**src/rtl/switch_toggle_bank_if.sv**
```systemverilog
// -----------------------------------------------------------------------------
// switch_toggle_bank_if
// Bundle that connects the switch/LED bank to the rest of the system.
//   i_Switch      : raw switch levels, bit n = channel n (driven by master)
//   o_LED         : per-channel toggle state (driven by slave)
//   o_Event       : one-cycle pulse per accepted active edge (driven by slave)
//   o_Event_Count : running event total, modulo 256 (driven by slave)
// Modports: master = board/status side, slave = switch_toggle_bank.
// -----------------------------------------------------------------------------
interface switch_toggle_bank_if #(
   parameter int NUM_CH = 4
);
   logic [NUM_CH-1:0] i_Switch;
   logic [NUM_CH-1:0] o_LED;
   logic [NUM_CH-1:0] o_Event;
   logic [7:0]        o_Event_Count;

   modport master (
      output i_Switch,
      input  o_LED,
      input  o_Event,
      input  o_Event_Count
   );

   modport slave (
      input  i_Switch,
      output o_LED,
      output o_Event,
      output o_Event_Count
   );
endinterface

```
**src/rtl/switch_toggle_bank.sv**
```systemverilog
// -----------------------------------------------------------------------------
// switch_toggle_bank
// NUM_CH independent switch channels. Each channel debounces its raw input,
// detects the selected edge of the debounced level, toggles its LED on that
// edge and emits a one-cycle event pulse. A shared 8-bit counter totals all
// events (wrapping modulo 256).
//
// Ports:
//   i_Clk : system clock
//   i_Rst : synchronous, active-high reset
//   bus   : switch_toggle_bank_if.slave (i_Switch in; o_LED, o_Event,
//           o_Event_Count out; all outputs registered)
//
// Parameters:
//   NUM_CH         : channel count (1..16)
//   DEBOUNCE_LIMIT : cycles a changed input must hold before acceptance (>=2)
//   EDGE_MODE      : 0 = falling, 1 = rising, 2 = both
//
// Build option:
//   SWITCH_TOGGLE_SYNC_EN : when defined, each switch bit passes through a
//                           2-flop synchronizer first (adds 2 cycles latency).
// -----------------------------------------------------------------------------
module switch_toggle_bank #(
   parameter int NUM_CH         = 4,
   parameter int DEBOUNCE_LIMIT = 250000,
   parameter int EDGE_MODE      = 0
) (
   input  logic                i_Clk,
   input  logic                i_Rst,
   switch_toggle_bank_if.slave bus
);

   localparam int            CW    = $clog2(DEBOUNCE_LIMIT);
   localparam logic [CW-1:0] C_MAX = CW'(DEBOUNCE_LIMIT - 1);
   localparam logic [CW-1:0] C_ONE = CW'(1);

   // Number of set bits, used to add simultaneous events in one cycle.
   function automatic logic [7:0] popcount(input logic [NUM_CH-1:0] v);
      logic [7:0] n;
      n = 8'd0;
      for (int i = 0; i < NUM_CH; i++) begin
         n = n + {7'd0, v[i]};
      end
      return n;
   endfunction

   logic [NUM_CH-1:0] x_s;
   logic [NUM_CH-1:0] stable_r;
   logic [NUM_CH-1:0] prev_r;
   logic [CW-1:0]     cnt_r [NUM_CH];
   logic [NUM_CH-1:0] led_r;
   logic [NUM_CH-1:0] event_r;
   logic [7:0]        event_count_r;
   logic [NUM_CH-1:0] rise_s;
   logic [NUM_CH-1:0] fall_s;
   logic [NUM_CH-1:0] active_s;

`ifdef SWITCH_TOGGLE_SYNC_EN
   logic [NUM_CH-1:0] sync1_r;
   logic [NUM_CH-1:0] sync2_r;

   // Two-flop synchronizer; cleared by reset so stale levels do not survive it.
   always_ff @(posedge i_Clk) begin
      if (i_Rst) begin
         sync1_r <= {NUM_CH{1'b0}};
         sync2_r <= {NUM_CH{1'b0}};
      end else begin
         sync1_r <= bus.i_Switch;
         sync2_r <= sync1_r;
      end
   end

   assign x_s = sync2_r;
`else
   assign x_s = bus.i_Switch;
`endif

   // Per-channel debounce: a differing level must persist DEBOUNCE_LIMIT
   // samples; any return to the stable level restarts the count.
   always_ff @(posedge i_Clk) begin
      if (i_Rst) begin
         stable_r <= {NUM_CH{1'b0}};
         prev_r   <= {NUM_CH{1'b0}};
         for (int n = 0; n < NUM_CH; n++) begin
            cnt_r[n] <= {CW{1'b0}};
         end
      end else begin
         prev_r <= stable_r;
         for (int n = 0; n < NUM_CH; n++) begin
            if (x_s[n] == stable_r[n]) begin
               cnt_r[n] <= {CW{1'b0}};
            end else if (cnt_r[n] == C_MAX) begin
               stable_r[n] <= x_s[n];
               cnt_r[n]    <= {CW{1'b0}};
            end else begin
               cnt_r[n] <= cnt_r[n] + C_ONE;
            end
         end
      end
   end

   // Edge select on the debounced level (stable vs. one cycle older copy).
   always_comb begin
      rise_s = stable_r & ~prev_r;
      fall_s = prev_r & ~stable_r;
      case (EDGE_MODE)
         32'sd0:  active_s = fall_s;
         32'sd1:  active_s = rise_s;
         32'sd2:  active_s = rise_s | fall_s;
         default: active_s = fall_s;
      endcase
   end

   // Registered outputs: LED toggle, event pulse and shared event total.
   always_ff @(posedge i_Clk) begin
      if (i_Rst) begin
         led_r         <= {NUM_CH{1'b0}};
         event_r       <= {NUM_CH{1'b0}};
         event_count_r <= 8'd0;
      end else begin
         led_r         <= led_r ^ active_s;
         event_r       <= active_s;
         event_count_r <= event_count_r + popcount(active_s);
      end
   end

   assign bus.o_LED         = led_r;
   assign bus.o_Event       = event_r;
   assign bus.o_Event_Count = event_count_r;

endmodule

```
**src/flat_wrapper.sv**
```systemverilog
// flat-port wrapper written by rule: the top's interface ports become plain ports
module switch_toggle_bank_flat 
#(
   parameter int NUM_CH         = 4,
   parameter int DEBOUNCE_LIMIT = 250000,
   parameter int EDGE_MODE      = 0
)
  (i_Clk, i_Rst, bus_i_Switch, bus_o_LED, bus_o_Event, bus_o_Event_Count);
  switch_toggle_bank_if #(.NUM_CH(NUM_CH)) bus_i ();
  input  logic i_Clk;
  input  logic i_Rst;
  input wire logic [$bits(bus_i.i_Switch)-1:0] bus_i_Switch;
  output wire logic [$bits(bus_i.o_LED)-1:0] bus_o_LED;
  output wire logic [$bits(bus_i.o_Event)-1:0] bus_o_Event;
  output wire logic [$bits(bus_i.o_Event_Count)-1:0] bus_o_Event_Count;
  assign bus_i.i_Switch = bus_i_Switch;
  assign bus_o_LED = bus_i.o_LED;
  assign bus_o_Event = bus_i.o_Event;
  assign bus_o_Event_Count = bus_i.o_Event_Count;
  switch_toggle_bank #(.NUM_CH(NUM_CH), .DEBOUNCE_LIMIT(DEBOUNCE_LIMIT), .EDGE_MODE(EDGE_MODE)) u_core (.i_Clk(i_Clk), .i_Rst(i_Rst), .bus(bus_i));
endmodule
```
**config.mk**
```make
export PLATFORM = asap7
export DESIGN_NAME = switch_toggle_bank_flat
export DESIGN_NICKNAME = d
export VERILOG_FILES = /design/src/rtl/switch_toggle_bank_if.sv /design/src/rtl/switch_toggle_bank.sv /design/src/flat_wrapper.sv
export SDC_FILE = /design/constraint.sdc
export NUM_CORES = 1
export LEC_CHECK = 0
export ABC_CLOCK_PERIOD_IN_PS = 1210
export BUFFER_PORTS_ARGS = -buffer_cell BUFx2_ASAP7_75t_R
export CAP_MARGIN = 40
export CORE_UTILIZATION = 45
export CORNER = TC
export CTS_CLUSTER_DIAMETER = 50
export DETAILED_ROUTE_END_ITERATION = 7
export HOLD_SLACK_MARGIN = 10.0
export PLACE_DENSITY = 0.67
export SLEW_MARGIN = 0
export SYNTH_ARGS = -nofsm -noshare
export SYNTH_HDL_FRONTEND = slang
export SYNTH_SLANG_ARGS = --single-unit
```
**constraint.sdc**
```tcl
# times in ps, capacitances in fF
create_clock -name i_Clk -period 1210 [get_ports i_Clk]
set_input_delay 363 -clock i_Clk [delete_from_list [all_inputs] [get_ports i_Clk]]
set_output_delay 363 -clock i_Clk [all_outputs]
set_load 1 [all_outputs]
```
**asap7_excerpts/config.mk**
```make
# Some lines of asap7/config.mk
# The design's config.mk overrides what is set with ?=.
export DONT_USE_CELLS          = *x1p*_ASAP7* *xp*_ASAP7*
export DONT_USE_CELLS          += SDF* ICG*
export PLACE_DENSITY ?= 0.60
export MIN_ROUTING_LAYER       ?= M2
export MIN_CLK_ROUTING_LAYER   ?= M4
export MAX_ROUTING_LAYER       ?= M7
```
**asap7_excerpts/tech.lef**
```lef
# Some lines of asap7/lef/asap7_tech_1x_201209.lef
LAYER M2
  TYPE ROUTING ;
  DIRECTION HORIZONTAL ;
  WIDTH 0.018 ;
  PITCH 0.045 0.036 ;
END M2
LAYER M3
  TYPE ROUTING ;
  DIRECTION VERTICAL ;
  PITCH 0.036 ;
  WIDTH 0.018 ;
END M3
LAYER M4
  TYPE ROUTING ;
  DIRECTION HORIZONTAL ;
  PITCH 0.048 ;
  WIDTH 0.024 ;
END M4
LAYER M5
  TYPE ROUTING ;
  DIRECTION VERTICAL ;
  PITCH 0.048 ;
  WIDTH 0.024 ;
END M5
LAYER M6
  TYPE ROUTING ;
  DIRECTION HORIZONTAL ;
  PITCH 0.064 ;
  WIDTH 0.032 ;
END M6
LAYER M7
  TYPE ROUTING ;
  DIRECTION VERTICAL ;
  PITCH 0.064 ;
  WIDTH 0.032 ;
  TYPE ROUTING ;
  DIRECTION VERTICAL ;
END M7
# Some lines of asap7/lef/asap7sc7p5t_28_R_1x_220121a.lef
SITE asap7sc7p5t
  CLASS CORE ;
  SIZE 0.054 BY 0.270 ;
END asap7sc7p5t
```
**asap7_excerpts/setRC.tcl**
```tcl
# Some lines of asap7/setRC.tcl
# kohm/um and fF/um, for estimates until the routed wires are extracted.
set_layer_rc -layer M2 -resistance 4.62311E-02 -capacitance 1.84542E-01
set_layer_rc -layer M3 -resistance 3.63251E-02 -capacitance 1.53955E-01
set_layer_rc -layer M4 -resistance 2.03083E-02 -capacitance 1.89434E-01
set_layer_rc -layer M5 -resistance 1.93005E-02 -capacitance 1.71593E-01
set_layer_rc -layer M6 -resistance 1.18619E-02 -capacitance 1.76146E-01
set_layer_rc -layer M7 -resistance 1.25311E-02 -capacitance 1.47030E-01
set_wire_rc -signal -resistance 3.23151E-02 -capacitance 1.73323E-01
set_wire_rc -clock -resistance 5.13971E-02 -capacitance 1.44549E-01
```
**asap7_excerpts/cells.lib**
```liberty
/* Excerpt of the cell library that the flow read, with its values unchanged. It holds, for a
   selection of cell families, the type with the most total area after synthesis. Some cells of the
   worst setup path after synthesis are included. Delay tables are given for some arcs of that path,
   cut to the rows and columns near its slews and loads. Units and nominal conditions, the same in
   each file, are given once. Other cells, attributes and tables are omitted. */
/* asap7/lib/NLDM/asap7sc7p5t_INVBUF_RVT_TT_nldm_220122.lib.gz */
library (asap7sc7p5t_INVBUF_RVT_TT_nldm_211120) {
  delay_model : table_lookup;
  capacitive_load_unit (1,ff);
  leakage_power_unit : "1pW";
  time_unit : "1ps";
  voltage_unit : "1V";
  nom_temperature : 25;
  nom_voltage : 0.7;
  operating_conditions (PVT_0P7V_25C) {
    process : 1;
    temperature : 25;
    voltage : 0.7;
  }
  lu_table_template (delay_template_7x7_x1) {
    variable_1 : input_net_transition;
    variable_2 : total_output_net_capacitance;
  }
  cell (BUFx2_ASAP7_75t_R) {
    area : 0.0729;
    pin (Y) {
      direction : output;
      function : "A";
      timing () {
        related_pin : "A";
        timing_sense : positive_unate;
        timing_type : combinational;
        cell_rise (delay_template_7x7_x1) {
          index_1 ("10, 20, 40");
          index_2 ("2.88, 5.76");
          values ( \
            "22.2233, 28.3809", \
            "25.515, 31.5351", \
            "31.04, 37.1229" \
          );
        }
        cell_fall (delay_template_7x7_x1) {
          index_1 ("5, 10, 20");
          index_2 ("5.76, 11.52");
          values ( \
            "26.7805, 36.4587", \
            "28.4881, 38.1668", \
            "32.0155, 41.7962" \
          );
        }
      }
    }
    pin (A) {
      direction : input;
      capacitance : 0.534279;
      rise_capacitance : 0.534279;
      fall_capacitance : 0.53423;
    }
  }
  cell (INVx1_ASAP7_75t_R) {
    area : 0.04374;
    pin (Y) {
      direction : output;
      function : "!A";
      timing () {
        related_pin : "A";
        timing_sense : negative_unate;
        timing_type : combinational;
        cell_rise (delay_template_7x7_x1) {
          index_1 ("20, 40");
          index_2 ("0.72, 1.44, 2.88");
          values ( \
            "11.5932, 15.2686, 21.1646", \
            "15.6899, 20.6986, 28.2361" \
          );
        }
      }
    }
    pin (A) {
      direction : input;
      capacitance : 0.619928;
      rise_capacitance : 0.619928;
      fall_capacitance : 0.619647;
    }
  }
}
/* asap7/lib/NLDM/asap7sc7p5t_SEQ_RVT_TT_nldm_220123.lib */
library (asap7sc7p5t_SEQ_RVT_TT_nldm_220123) {
  cell (DFFHQNx1_ASAP7_75t_R) {
    area : 0.2916;
    leakage_power () {
      value : 229.737;
    }
    pin (QN) {
      direction : output;
      function : "IQN";
    }
    pin (CLK) {
      direction : input;
      capacitance : 0.474736;
      rise_capacitance : 0.474467;
      fall_capacitance : 0.474736;
    }
    pin (D) {
      direction : input;
      capacitance : 0.558822;
      rise_capacitance : 0.558822;
      fall_capacitance : 0.555706;
    }
    ff (IQN,IQNN) {
      clocked_on : "CLK";
      next_state : "!D";
    }
  }
}
/* asap7/lib/NLDM/asap7sc7p5t_SIMPLE_RVT_TT_nldm_211120.lib.gz */
library (asap7sc7p5t_SIMPLE_RVT_TT_nldm_211120) {
  lu_table_template (delay_template_7x7_x1) {
    variable_1 : input_net_transition;
    variable_2 : total_output_net_capacitance;
  }
  cell (AND3x1_ASAP7_75t_R) {
    area : 0.08748;
    leakage_power () {
      value : 100.76;
    }
    pin (Y) {
      direction : output;
      function : "(A * B * C)";
      timing () {
        related_pin : "A";
        timing_sense : positive_unate;
        timing_type : combinational;
        cell_rise (delay_template_7x7_x1) {
          index_1 ("20, 40, 80");
          index_2 ("0.72, 1.44, 2.88");
          values ( \
            "26.0651, 29.7847, 36.242", \
            "30.938, 34.7693, 41.3084", \
            "37.527, 41.366, 47.9587" \
          );
        }
      }
    }
    pin (A) {
      direction : input;
      capacitance : 0.589755;
      rise_capacitance : 0.589102;
      fall_capacitance : 0.589755;
    }
    pin (B) {
      direction : input;
      capacitance : 0.553015;
      rise_capacitance : 0.553015;
      fall_capacitance : 0.541101;
    }
    pin (C) {
      direction : input;
      capacitance : 0.55229;
      rise_capacitance : 0.55229;
      fall_capacitance : 0.539277;
    }
  }
  cell (NAND2x1_ASAP7_75t_R) {
    area : 0.08748;
    leakage_power () {
      value : 91.2355;
    }
    pin (Y) {
      direction : output;
      function : "(!A) + (!B)";
    }
    pin (A) {
      direction : input;
      capacitance : 0.990183;
      rise_capacitance : 0.990183;
      fall_capacitance : 0.953971;
    }
    pin (B) {
      direction : input;
      capacitance : 0.990331;
      rise_capacitance : 0.988843;
      fall_capacitance : 0.990331;
    }
  }
  cell (OR4x1_ASAP7_75t_R) {
    area : 0.10206;
    leakage_power () {
      value : 88.8269;
    }
    pin (Y) {
      direction : output;
      function : "(A) + (B) + (C) + (D)";
    }
    pin (A) {
      direction : input;
      capacitance : 0.596175;
      rise_capacitance : 0.596175;
      fall_capacitance : 0.592498;
    }
    pin (B) {
      direction : input;
      capacitance : 0.551855;
      rise_capacitance : 0.541074;
      fall_capacitance : 0.551855;
    }
    pin (C) {
      direction : input;
      capacitance : 0.547777;
      rise_capacitance : 0.537029;
      fall_capacitance : 0.547777;
    }
    pin (D) {
      direction : input;
      capacitance : 0.567232;
      rise_capacitance : 0.554792;
      fall_capacitance : 0.567232;
    }
  }
  cell (XOR2x2_ASAP7_75t_R) {
    area : 0.16038;
    leakage_power () {
      value : 239.295;
    }
    pin (Y) {
      direction : output;
      function : "(A * !B) + (!A * B)";
    }
    pin (A) {
      direction : input;
      capacitance : 0.920837;
      rise_capacitance : 0.839147;
      fall_capacitance : 0.920837;
    }
    pin (B) {
      direction : input;
      capacitance : 0.972031;
      rise_capacitance : 0.972031;
      fall_capacitance : 0.964337;
    }
  }
}
```
======== Word level (Yosys, flattened, before mapping) ========
Memories as Yosys holds them, arrays and structs flattened.
Cells that the tools add are included.
storage, ports and cells
  register bits after elaboration ......... 24
  bits in writable memories ............... 72
  bits of input ports ..................... 6
  output and inout bits ................... 16
  logic and storage cells ................. 106
  memories kept ........................... 1
memories
  name          words  width  rd ports  clocked after Yosys merged registers in  write ports  RTL line                  RTL
  u_core.cnt_r  4      18     4         0                                        4            switch_toggle_bank.sv:50  logic [CW-1:0] cnt_r [NUM_CH];
cells by class
  add/subtract/negate cells ............... 8
  eq/ne operators ......................... 8
  mux-type cells .......................... 58
  bitwise logic cells ..................... 19
  reduce and logical (&&, ||, !) cells .... 4
operator list
  cell                   count
  $mux 18                12
  $add 18x1->18 const B  4
  $eq 18x18->1 const B   4
  $mux 1                 46
  $add 8x1->8            2
  $or 1x1->1             12
  $add 8x8->8            1
  $reduce_and 2->1       4
  $and 4x4->4            1
  $eq 1x1->1             4
  $not 1->1              4
  $not 4->4              1
  $xor 4x4->4            1
  $add 1x1->2            1

======== Longest topological paths before layout ========
An unclocked memory read counts as a cell.
  word-level depth ........................ 8
  depth in mapped cells ................... 11
  depth with buffers taken out ............ 10

======== Worst setup path after synthesis ========
No wires, ideal clock.
  path type ............................... input port to flip-flop
  from .................................... input i_Rst
  to ...................................... memory u_core.cnt_r[3][14] (netlist bit)
  setup time .............................. 20.3 ps
  arrival time ............................ 546.6 ps
  required time ........................... 1,189.7 ps
  path slack .............................. 643.0 ps
  stages on the path ...................... 7
  buffers on the path ..................... 4
  cells stage by stage .................... BUFx2 -> INVx1 -> BUFx2 -> AND3x1 -> BUFx2 -> BUFx2 -> AND3x1
RTL lines
  element          RTL line                  RTL
  start, declared  flat_wrapper.sv:11        input logic i_Rst;
  end, declared    switch_toggle_bank.sv:50

======== The excerpt's cells in the synthesized netlist ========
cells by type
  cell                           count  total area (sq um)
  DFFHQNx1                       96     27.994
  AND3x1                         69     6.036
  NAND2x1                        46     4.024
  XOR2x2                         18     2.887
  OR4x1                          19     1.939
  INVx1                          36     1.575
  BUFx2                          14     1.021
  types not in the excerpt (18)  140    14.740
  total                          438    60.215

======== Slew, load and delay along the worst setup path after synthesis ========
No wires, ideal clock.
launch
  path type ............................... input port to flip-flop
  arrival at the input port ............... 363.0 ps
arc by arc
  cell    pins    edge in and out  input transition (ps)  load (fF)  cell delay (ps)
  BUFx2   A to Y  fall to fall     0.0                    6.71       26.7
  INVx1   A to Y  fall to rise     26.7                   1.02       14.7
  BUFx2   A to Y  rise to rise     16.5                   5.01       28.8
  AND3x1  A to Y  rise to rise     25.8                   0.53       26.5
  BUFx2   A to Y  rise to rise     11.5                   5.17       27.6
  BUFx2   A to Y  rise to rise     26.4                   5.30       32.4
  AND3x1  A to Y  rise to rise     27.2                   0.56       27.0
end of the path
  arrival time ............................ 546.6 ps
  required time ........................... 1,189.7 ps
  path slack .............................. 643.0 ps

==> flow_summary_export.csv <==
group,metric,value,unit
yosys,ys_async_sr_fraction,0,
global_routing,grt_max_degree,30,
clock_network,cts_sinks,96,
clock_network,clk_pin_slew_worst_paths,25,ps
global_routing,grt_pass1_vias,3316,
routing,drtPass1Iterations,4,
sta,maxSlewHeadroom,0.4599,
die,die_area,184.1,um^2
routing,drt_iter0_markers,78,
placement,post-place-ws,566.1,ps
placement,dp.cells,529,
worst_setup_path,arrival,616,ps
yosys,syn_avg_cell_area,0.1375,um^2
die,die_w,13.57,um
finish,drive_above_1_share,0.2642,
sta,tightest_slew,172.8,ps
worst_setup_path,reg2reg_depth,9,
worst_setup_path,rr_startpoint,"u_core.stable_r[1]",
die,ioPinCount,22,
sta,skew,4.539,ps
sta,rsz0062_at_grt,"false",
worst_hold_path,holdPathEnd,"u_core.bus.o_Event[3]",
yosys,syn_inst,438,
yosys,syn_nets,446,
sta,min_period,566.5,ps
power,p_total,0.1466,mW
worst_setup_path,critPathMaxFanout,29,
routing,drc,0,
outcome,status,"finished, final reports clean",
routing,detail-route-antenna-nets,0,
power,power_density,2268,mW/mm^2
placement,place.gp.congestion,0.5130,
global_routing,grt_overflow,0,
finish,final_nets,464,
sta,post-route-period-util,0.4682,
worst_setup_path,reg2reg_to,"u_core.bus.o_Event_Count[6]",
power,p_leak,58.94,nW
routing,wl,820,um
finish,synthToLayoutAreaGrowth,7.289,%
routing,num_vias,3527,
placement,io_buffers,21,
sta,max_freq,1765,MHz
sta,hold_viol,0,
die,rows,42,
clock_network,hold_buffers,0,
yosys,ys_ff_latch,96,
worst_setup_path,cp-start-kind,"input port",
clock_network,clock_latency,65,ps
worst_hold_path,hp-class,"reg -> reg",
power,ir_drop,0.0007280,V
yosys,yosysSeqAreaShare,0.4649,
yosys,synth_cell_type_count,25,
clock_network,cts_buffers,9,
clock_network,postCtsSetupRepairBufs,0,
global_routing,grt_pass1_wl,1.407,mm
yosys,netlist_area,60.22,um^2
routing,vias_per_cell,6.507,
finish,instances_no_fill,542,
routing,wl_per_cell,1.513,um
sta,setup_tns,0,ps
finish,antenna_cells,0,
worst_setup_path,crit_type,"in -> reg",
clock_network,htreeDepth,3,
flow_run,maxCapViolations,0,
worst_hold_path,min_from,"u_core.prev_r[3]",
clock_network,post_cts_resized,0,
die,fp.dieH,13.57,um
worst_hold_path,min_path_cells,2,
yosys,ys.flop_type,"DFFHQNx1",
die,start_util,0.4617,
yosys,yosysWarnings,1,
die,coreArea,130.4,um^2
placement,place_hpwl,593.6,um
worst_setup_path,worstPathRequired,1260,ps
sta,drv_slew,0,
sta,setup_ws,643.5,ps
global_routing,grt_usage,0.05898,
worst_setup_path,end_kind,"register",
sta,setup_viol,0,
clock_network,cts_tree,"built",
clock_network,clockBufferDepth,2,
clock_network,cts_root_buffer,"BUFx4",
worst_setup_path,r2r_slack,777,ps
## routing by layer
metal	vias to the layer above	part of all wire	routed length [um]	GRT usage
M5	0	0.032	26	0.02733
M7	-	0	0	0
M4	23	0.051	42	0.01758
M3	93	0.46	381	0.1079
M1	1503	-	-	-
M6	0	0	0	0
M2	1908	0.45	371	0.1383
## power breakdown
group	switching, mW	leakage, nW	internal (mW)
registers	0.000570	21.0	0.0936
logic	0.00198	36.2	0.00137
clock network	0.0282	1.72	0.0207
## stage by stage
stage	hold slack (ps)	utilization	instance area [um^2]
2_1_floorplan	59.70	-	60.22
3_3_place_gp	61.49	0.4844	63.18
3_5_place_dp	62.48	0.4844	63.18
4_1_cts	60.94	0.4953	64.60
5_1_grt	63.39	0.4953	64.60
6_report	60.34	0.4953	64.60
## flip-flops by register name, indices dropped and copies added, names as in the netlist
| signal | count |
|---|---|
| u_core.cnt_r | 72 |
| u_core.bus.o_Event_Count | 8 |
| u_core.bus.o_Event | 4 |
| u_core.bus.o_LED | 4 |
| u_core.prev_r | 4 |
| u_core.stable_r | 4 |
## cell type report
| type | instances | area, um^2 |
|---|---|---|
| Fill cell | 653 | 65.83 |
| Multi-Input combinational cell | 292 | 29.63 |
| Sequential cell | 96 | 27.99 |
| Tap cell | 84 | 2.449 |
| Inverter | 36 | 1.575 |
| Timing Repair Buffer | 21 | 1.531 |
| Clock buffer | 13 | 1.429 |
## cells in the mapped netlist, types with 3 or more instances
master    count  area share
DFFHQNx1     96        0.46
OA211x2       4      0.0077
NAND2x1      46       0.067
AND4x1        8       0.014
INVx1        36       0.026
AND3x1       69        0.10
OR5x1         7       0.014
AO21x1        3      0.0044
AND2x2       26       0.038
BUFx2        14       0.017
OR2x2        19       0.028
OR3x1        22       0.032
NOR2x1       11       0.016
XNOR2x2      15       0.040
XOR2x2       18       0.048
OAI21x1      13       0.025
OR4x1        19       0.032
## critical path: stages
cell and delay [ps]:
BUFx2 28, INVx1 85, AND3x1 95, AND3x1 43
## worst max-delay path by stage
stage / from / to / slack (ps) / cells after the start
finish: i_Rst / u_core.cnt_r[3][6] / 644 / 4
global route: i_Rst / u_core.cnt_r[3][6] / 627 / 4
floorplan: i_Rst / u_core.cnt_r[3][14] / 643 / 7
CTS: i_Rst / u_core.cnt_r[3][6] / 638 / 4
detailed placement: i_Rst / u_core.cnt_r[3][7] / 566 / 4
global placement: i_Rst / u_core.cnt_r[3][14] / 572 / 4
## logic make-up after synthesis
family | count (synthesis) | synth area share
flops | 96 | 0.4649
simple gates | 230 | 0.3460
compound gates | 25 | 0.04697
fa+ha+maj | 4 | 0.01114
xor+xnor | 33 | 0.08789
buf+inv | 50 | 0.04310
## cells in the final DEF (no fill, tap or decap)
master / n
AND2x2: 26
AND2x4: 1
AND3x1: 69
AND4x1: 8
AND5x1: 2
AO21x1: 3
AO221x1: 1
AO32x1: 1
AOI21x1: 1
BUFx10: 1
BUFx2: 22
BUFx4: 9
BUFx4f: 2
DFFHQNx1: 96
FAx1: 2
INVx1: 36
MAJx2: 2
NAND2x1: 46
NOR2x1: 11
OA211x2: 4
OA21x2: 2
OAI21x1: 13
OR2x2: 19
OR3x1: 22
OR4x1: 19
OR5x1: 7
XNOR2x2: 15
XOR2x2: 18
Note: power is estimated with default switching activity, not from simulation.
